File: src/rtl/phase_to_clk_gen.sv
`default_nettype none
// ============================================================================
// Module      : phase_to_clk_gen
// Description : Phase source (DC value or two-point piecewise-linear ramp)
//               driving a numerically controlled oscillator. The NCO emits a
//               square clock whose phase offset follows the selected source.
//               Phase is a signed fraction of one output cycle
//               (2^PH_W units = one cycle). Requires ACC_W > PH_W, T1 > T0.
// Ports       : clk       - system clock, rising edge
//               rst       - asynchronous active-high reset
//               sel_pwl   - 1 = ramp source, 0 = dc_value
//               dc_value  - signed DC phase
//               phase_out - registered selected phase (signed)
//               clk_out   - registered generated clock
// Revision    : 1.0 - initial release
// ============================================================================
module phase_to_clk_gen #(
    parameter int              ACC_W = 24,
    parameter int              PH_W  = 16,
    parameter logic [ACC_W-1:0] FCW  = 24'h180000,
    parameter int              T0    = 100,
    parameter int              T1    = 1300,
    parameter int              V0    = -13107,
    parameter int              V1    = 13107
) (
    input  logic                   clk,
    input  logic                   rst,
    input  logic                   sel_pwl,
    input  logic signed [PH_W-1:0] dc_value,
    output logic signed [PH_W-1:0] phase_out,
    output logic                   clk_out
);

    // Ramp slope split into integer quotient and remainder at elaboration.
    // SystemVerilog division truncates toward zero, so the quotient is pulled
    // down by one for a negative, inexact dV to obtain a true floor.
    localparam int TW   = $clog2(T1 + 1);
    localparam int EW   = TW + 1;
    localparam int DV   = V1 - V0;
    localparam int DT   = T1 - T0;
    localparam int Q_TR = DV / DT;
    localparam int Q    = ((DV % DT) != 0 && DV < 0) ? Q_TR - 1 : Q_TR;
    localparam int R    = DV - Q * DT;

    localparam logic [TW-1:0]   C_T0   = TW'(T0);
    localparam logic [TW-1:0]   C_T1   = TW'(T1);
    localparam logic [PH_W-1:0] C_V0   = PH_W'(V0);
    localparam logic [PH_W-1:0] C_V1   = PH_W'(V1);
    // Ramp arithmetic runs modulo 2^PH_W; every true intermediate value lies
    // between V0 and V1, so the wrapped sum is always the exact result.
    localparam logic [PH_W-1:0] C_Q    = PH_W'(Q);
    localparam logic [EW-1:0]   C_R    = EW'(R);
    localparam logic [EW-1:0]   C_DT   = EW'(DT);
    localparam logic [ACC_W-1:0] C_HALF = {1'b1, {(ACC_W-1){1'b0}}};

    logic [TW-1:0]          r_tcnt;
    logic [EW-1:0]          r_err;
    logic signed [PH_W-1:0] r_pwl;
    logic [ACC_W-1:0]       r_acc;

    logic [TW-1:0]          w_tcnt_nxt;
    logic [EW-1:0]          w_err_sum;
    logic [EW-1:0]          w_err_nxt;
    logic signed [PH_W-1:0] w_pwl_nxt;
    logic signed [PH_W-1:0] w_ph;
    logic [ACC_W-1:0]       w_p;

    assign w_tcnt_nxt = (r_tcnt == C_T1) ? r_tcnt : r_tcnt + TW'(1);
    assign w_err_sum  = r_err + C_R;

    // The ramp register always holds f(r_tcnt); this computes f(w_tcnt_nxt).
    always_comb begin
        w_pwl_nxt = r_pwl;
        w_err_nxt = r_err;
        if (w_tcnt_nxt <= C_T0) begin
            w_pwl_nxt = C_V0;
            w_err_nxt = '0;
        end else if (w_tcnt_nxt >= C_T1) begin
            // Land exactly on V1; no accumulated rounding can overshoot.
            w_pwl_nxt = C_V1;
            w_err_nxt = '0;
        end else if (w_err_sum >= C_DT) begin
            w_pwl_nxt = r_pwl + C_Q + PH_W'(1);
            w_err_nxt = w_err_sum - C_DT;
        end else begin
            w_pwl_nxt = r_pwl + C_Q;
            w_err_nxt = w_err_sum;
        end
    end

    assign w_ph = sel_pwl ? r_pwl : dc_value;

    // Phase added at the accumulator MSB position: the wrapped sum's top
    // PH_W bits equal acc_top + phase_out modulo one cycle. The clock is high
    // for the first half cycle, i.e. while the sum is below one half.
    assign w_p = r_acc + {phase_out, {(ACC_W-PH_W){1'b0}}};

    always_ff @(posedge clk or posedge rst) begin
        if (rst) begin
            r_tcnt    <= '0;
            r_err     <= '0;
            r_pwl     <= C_V0;
            r_acc     <= '0;
            phase_out <= '0;
            clk_out   <= 1'b0;
        end else begin
            r_tcnt    <= w_tcnt_nxt;
            r_err     <= w_err_nxt;
            r_pwl     <= w_pwl_nxt;
            r_acc     <= r_acc + FCW;
            phase_out <= w_ph;
            clk_out   <= (w_p < C_HALF);
        end
    end

endmodule
`default_nettype wire

File: config.mk
export PLATFORM = asap7
export DESIGN_NAME = phase_to_clk_gen
export DESIGN_NICKNAME = d
export VERILOG_FILES = /design/src/rtl/phase_to_clk_gen.sv
export SDC_FILE = /design/constraint.sdc
export NUM_CORES = 1
export LEC_CHECK = 0
export ABC_AREA = 1
export BUFFER_PORTS_ARGS = -buffer_cell BUFx2_ASAP7_75t_R
export CAP_MARGIN = 10
export CORE_MARGIN = 1.2
export CORE_UTILIZATION = 50
export CORNER = BC
export CTS_BUF_LIST = BUFx8_ASAP7_75t_R
export DETAILED_ROUTE_END_ITERATION = 6
export HOLD_SLACK_MARGIN = 15.0
export PLACE_DENSITY = 0.74
export SYNTH_ARGS = -nofsm -noshare
export SYNTH_HDL_FRONTEND = slang
export SYNTH_SLANG_ARGS = --single-unit
File: constraint.sdc
# times in ps, capacitances in fF
create_clock -name clk -period 760 [get_ports clk]
set_clock_uncertainty 20 [all_clocks]
set_input_delay 38 -clock clk [delete_from_list [all_inputs] [get_ports clk]]
set_output_delay 38 -clock clk [all_outputs]
set_load 2 [all_outputs]
==> impl_metrics.sql <==
INSERT INTO impl_metrics (metric_group, metric, value, unit) VALUES
('setup_path', 'critical_path_arrival', '330', 'ps'),
('logic_synthesis', 'ys_types', '26', ''),
('placed_design', 'hpwlAfterDp', '719', 'um'),
('pwr', 'ir_drop', '2.037', 'mV'),
('global_route', 'pin_count_of_the_biggest_net_entering_global_routing', '61', ''),
('clock_tree', 'post_cts.resized_instances', '0', ''),
('logic_synthesis', 'yosysTopAreaCell', 'DFFASRHQNx1_ASAP7_75t_R', ''),
('route', 'totalWireLength', '953', 'um'),
('logic_synthesis', 'dominantRegCellSynth', 'DFFASRHQNx1_ASAP7_75t_R', ''),
('timing', 'maximum_clock_frequency', '3082', 'MHz'),
('cells_and_area', 'fin_cells', '631', ''),
('die', 'die_h', '13.16', 'um'),
('die', 'floorplan.core_area', '112.6', 'um2'),
('clock_tree', 'cts.sink_count', '60', ''),
('timing', 'final_max_slew_viol_count', '0', ''),
('cells_and_area', 'seqCellArea', '22.74', 'um2'),
('global_route', 'grt_use_total', '7.080', '%'),
('setup_path', 'cp.required', '766', 'ps'),
('route', 'drt_first_iter_violations', '83', ''),
('setup_path', 'timing.critical_path.from_type', 'register', ''),
('global_route', 'wire_length_of_the_first_global_routing_pass', '1651', 'um'),
('die', 'std_cell_rows', '39', ''),
('timing', 'fin_hold_viols', '0', ''),
('route', 'route.m4.wl', '67', 'um'),
('clock_tree', 'clk_latency', '40', 'ps'),
('cells_and_area', 'multi_input_area', '30.92', 'um2'),
('setup_path', 'setup.worst_path.end_class', 'register', ''),
('route', 'drt-wirelength-per-cell', '1.510', 'um'),
('logic_synthesis', 'synthArstFlopShare', '100.0', '%'),
('timing', 'period_share', '42.70', '%'),
('run_status', 'status', 'complete, no violations', ''),
('route', 'firstDrtPassIters', '4', ''),
('setup_path', 'critPathMaxFanout', '12', ''),
('timing', 'timing.setup.tns', '0', 'ps'),
('placed_design', 'placed_cells', '579', ''),
('worst_hold_path', 'worstHoldPathType', 'in2reg', ''),
('pwr', 'leakagePower', '37.62', 'nW'),
('timing', 'setup_violations', '0', ''),
('placed_design', 'port_buffers', '35', ''),
('pwr', 'totalPowerFinal', '0.2266', 'mW'),
('clock_tree', 'post_cts_hold_buffer_count', '32', ''),
('die', 'die-area', '173.3', 'um2'),
('die', 'io_pins', '36', ''),
('cells_and_area', 'final.fill_count', '565', ''),
('timing', 'post-route-min-period', '324.5', 'ps'),
('job', 'maxCapViolations', '0', ''),
('logic_synthesis', 'synth_seq_area_share', '39.26', '%'),
('global_route', 'global_route.overflow_total', '0', ''),
('clock_tree', 'clk_path_buf_depth', '2', ''),
('clock_tree', 'cts_root_buf', 'BUFx8_ASAP7_75t_R', ''),
('logic_synthesis', 'netlist_area', '57.94', 'um2'),
('clock_tree', 'htree_num_levels', '3', ''),
('cells_and_area', 'final_nets', '567', ''),
('cells_and_area', 'final_layout_size_suffix_gt1_share', '32.19', '%'),
('cells_and_area', 'areaGrowthSynthToFinish', '19.63', '%'),
('clock_tree', 'clk_pin_slew', '11', 'ps'),
('die', 'starting_density_of_the_core', '51.46', '%'),
('pwr', 'power-per-cell-area', '3269', 'nW/um2'),
('placed_design', 'gp_routability_congestion', '0.5637', ''),
('timing', 'max-slew-margin-rel', '35.46', '%'),
('route', 'drt-m2-wl', '380', 'um'),
('clock_tree', 'tritoncts.num_buffers', '9', ''),
('logic_synthesis', 'postSynthRegisterBits', '60', ''),
('setup_path', 'timing.setup.critical_path_class', 'reg2reg', ''),
('cells_and_area', 'layout.cells.most_common', 'BUFx2_ASAP7_75t_R', ''),
('timing', 'grt_setup_unrepaired', 'false', ''),
('route', 'num_vias', '3697', ''),
('logic_synthesis', 'yosys_warning_total', '1', ''),
('cells_and_area', 'most_used_cells_in_the_layout_excluding_fill_and_tap_cells', 'BUFx2_ASAP7_75t_R, INVx1_ASAP7_75t_R, DFFASRHQNx1_ASAP7_75t_R, TIEHIx1_ASAP7_75t_R, NAND2x1_ASAP7_75t_R', ''),
('route', 'm3_wirelength', '481', 'um'),
('route', 'drc', '0', '');
## layout make-up
cell class | count | share of cell area [%]
multi-input combinational | 274 | 44.62
sequential | 60 | 32.81
timing repair buffer | 71 | 7.467
inverter | 72 | 4.607
tie | 60 | 3.786
tap | 78 | 3.281
clock buffer | 12 | 3.029
clock inverter | 4 | 0.3997
## through the flow
stage               util, %  hold WS, ps  instance area, um2  worst slack, ps
floorplan                 -        20.16               60.52            480.0
global placement      57.12        21.57               64.31            439.9
detailed placement    57.12        23.16               64.31            435.4
CTS                   61.31        15.20               69.02            434.0
global route          61.56        15.27               69.31            421.8
finish                61.56        16.09               69.31            435.5
## synth_stat cells (4+ instances only)
cell type	instances
BUFx4f_ASAP7_75t_R	4
XNOR2x2_ASAP7_75t_R	6
NAND2x1_ASAP7_75t_R	53
NOR2x1_ASAP7_75t_R	38
DFFASRHQNx1_ASAP7_75t_R	60
XOR2x2_ASAP7_75t_R	30
AO21x1_ASAP7_75t_R	8
AOI21x1_ASAP7_75t_R	22
NOR3x1_ASAP7_75t_R	7
AND2x2_ASAP7_75t_R	18
BUFx2_ASAP7_75t_R	8
AND3x1_ASAP7_75t_R	13
NOR2x2_ASAP7_75t_R	4
OAI21x1_ASAP7_75t_R	28
OA21x2_ASAP7_75t_R	19
NAND3x1_ASAP7_75t_R	12
INVx1_ASAP7_75t_R	70
## routing by layer
metal  vias up  track usage [%]  share of wire, %
M7           -                0                 0
M6           0                0                 0
M5           0            1.899               2.4
M4          22            2.094               7.0
M3         160            14.45                50
M2        2022            16.01                40
M1        1493                -                 -
## power breakdown
group          internal, mW  switching [mW]  total [mW]
Clock                0.0732          0.0465       0.120
Sequential           0.0856        0.000641      0.0863
Combinational       0.00948          0.0112      0.0207
## path summary, 6_finish.rpt
path                                      from                endpoint  slack (ps)  cells after the start
min reg2reg                r_acc[19]$_DFF_PP0_     r_acc[19]$_DFF_PP0_          21                      0
max                        r_tcnt[0]$_DFF_PP0_    r_pwl[0]$_DFFE_PP1P_         436                     10
max reg2reg                r_tcnt[0]$_DFF_PP0_    r_pwl[0]$_DFFE_PP1P_         436                     10
min                                dc_value[0]  phase_out[0]$_DFF_PP0_          16                      4
min in group asynchronous                  rst  phase_out[4]$_DFF_PP0_          24                      2
max in group asynchronous                  rst    r_pwl[0]$_DFFE_PP1P_         615                      2
## state kept, by name (all words and copies together), names as in the netlist
name	cells
r_acc	5
phase_out	16
r_pwl	16
clk_out	1
r_err	11
r_tcnt	11
## cells by family after synthesis
| group | Yosys count | synth area share (%) |
|---|---|---|
| AND/OR/NAND/NOR | 158 | 28.11 |
| buffers and inverters | 84 | 7.297 |
| AO/OA/AOI/OAI | 77 | 14.62 |
| flip-flops | 60 | 39.26 |
| XOR/XNOR | 36 | 9.965 |
| adder cells (fa/ha/maj) | 3 | 0.6794 |
| other | 1 | 0.07549 |
## worst max-delay path, stage by stage (launching register included)
cell                     delay [ps]
DFFASRHQNx1_ASAP7_75t_R          54
NOR2x2_ASAP7_75t_R               23
AND2x2_ASAP7_75t_R               23
XOR2x2_ASAP7_75t_R               29
OAI21x1_ASAP7_75t_R              10
NAND2x1_ASAP7_75t_R              10
OAI21x1_ASAP7_75t_R               8
AOI21x1_ASAP7_75t_R              30
INVx2_ASAP7_75t_R                37
NAND2x2_ASAP7_75t_R              39
OR2x2_ASAP7_75t_R                22
(Power assumes the default switching activity.)
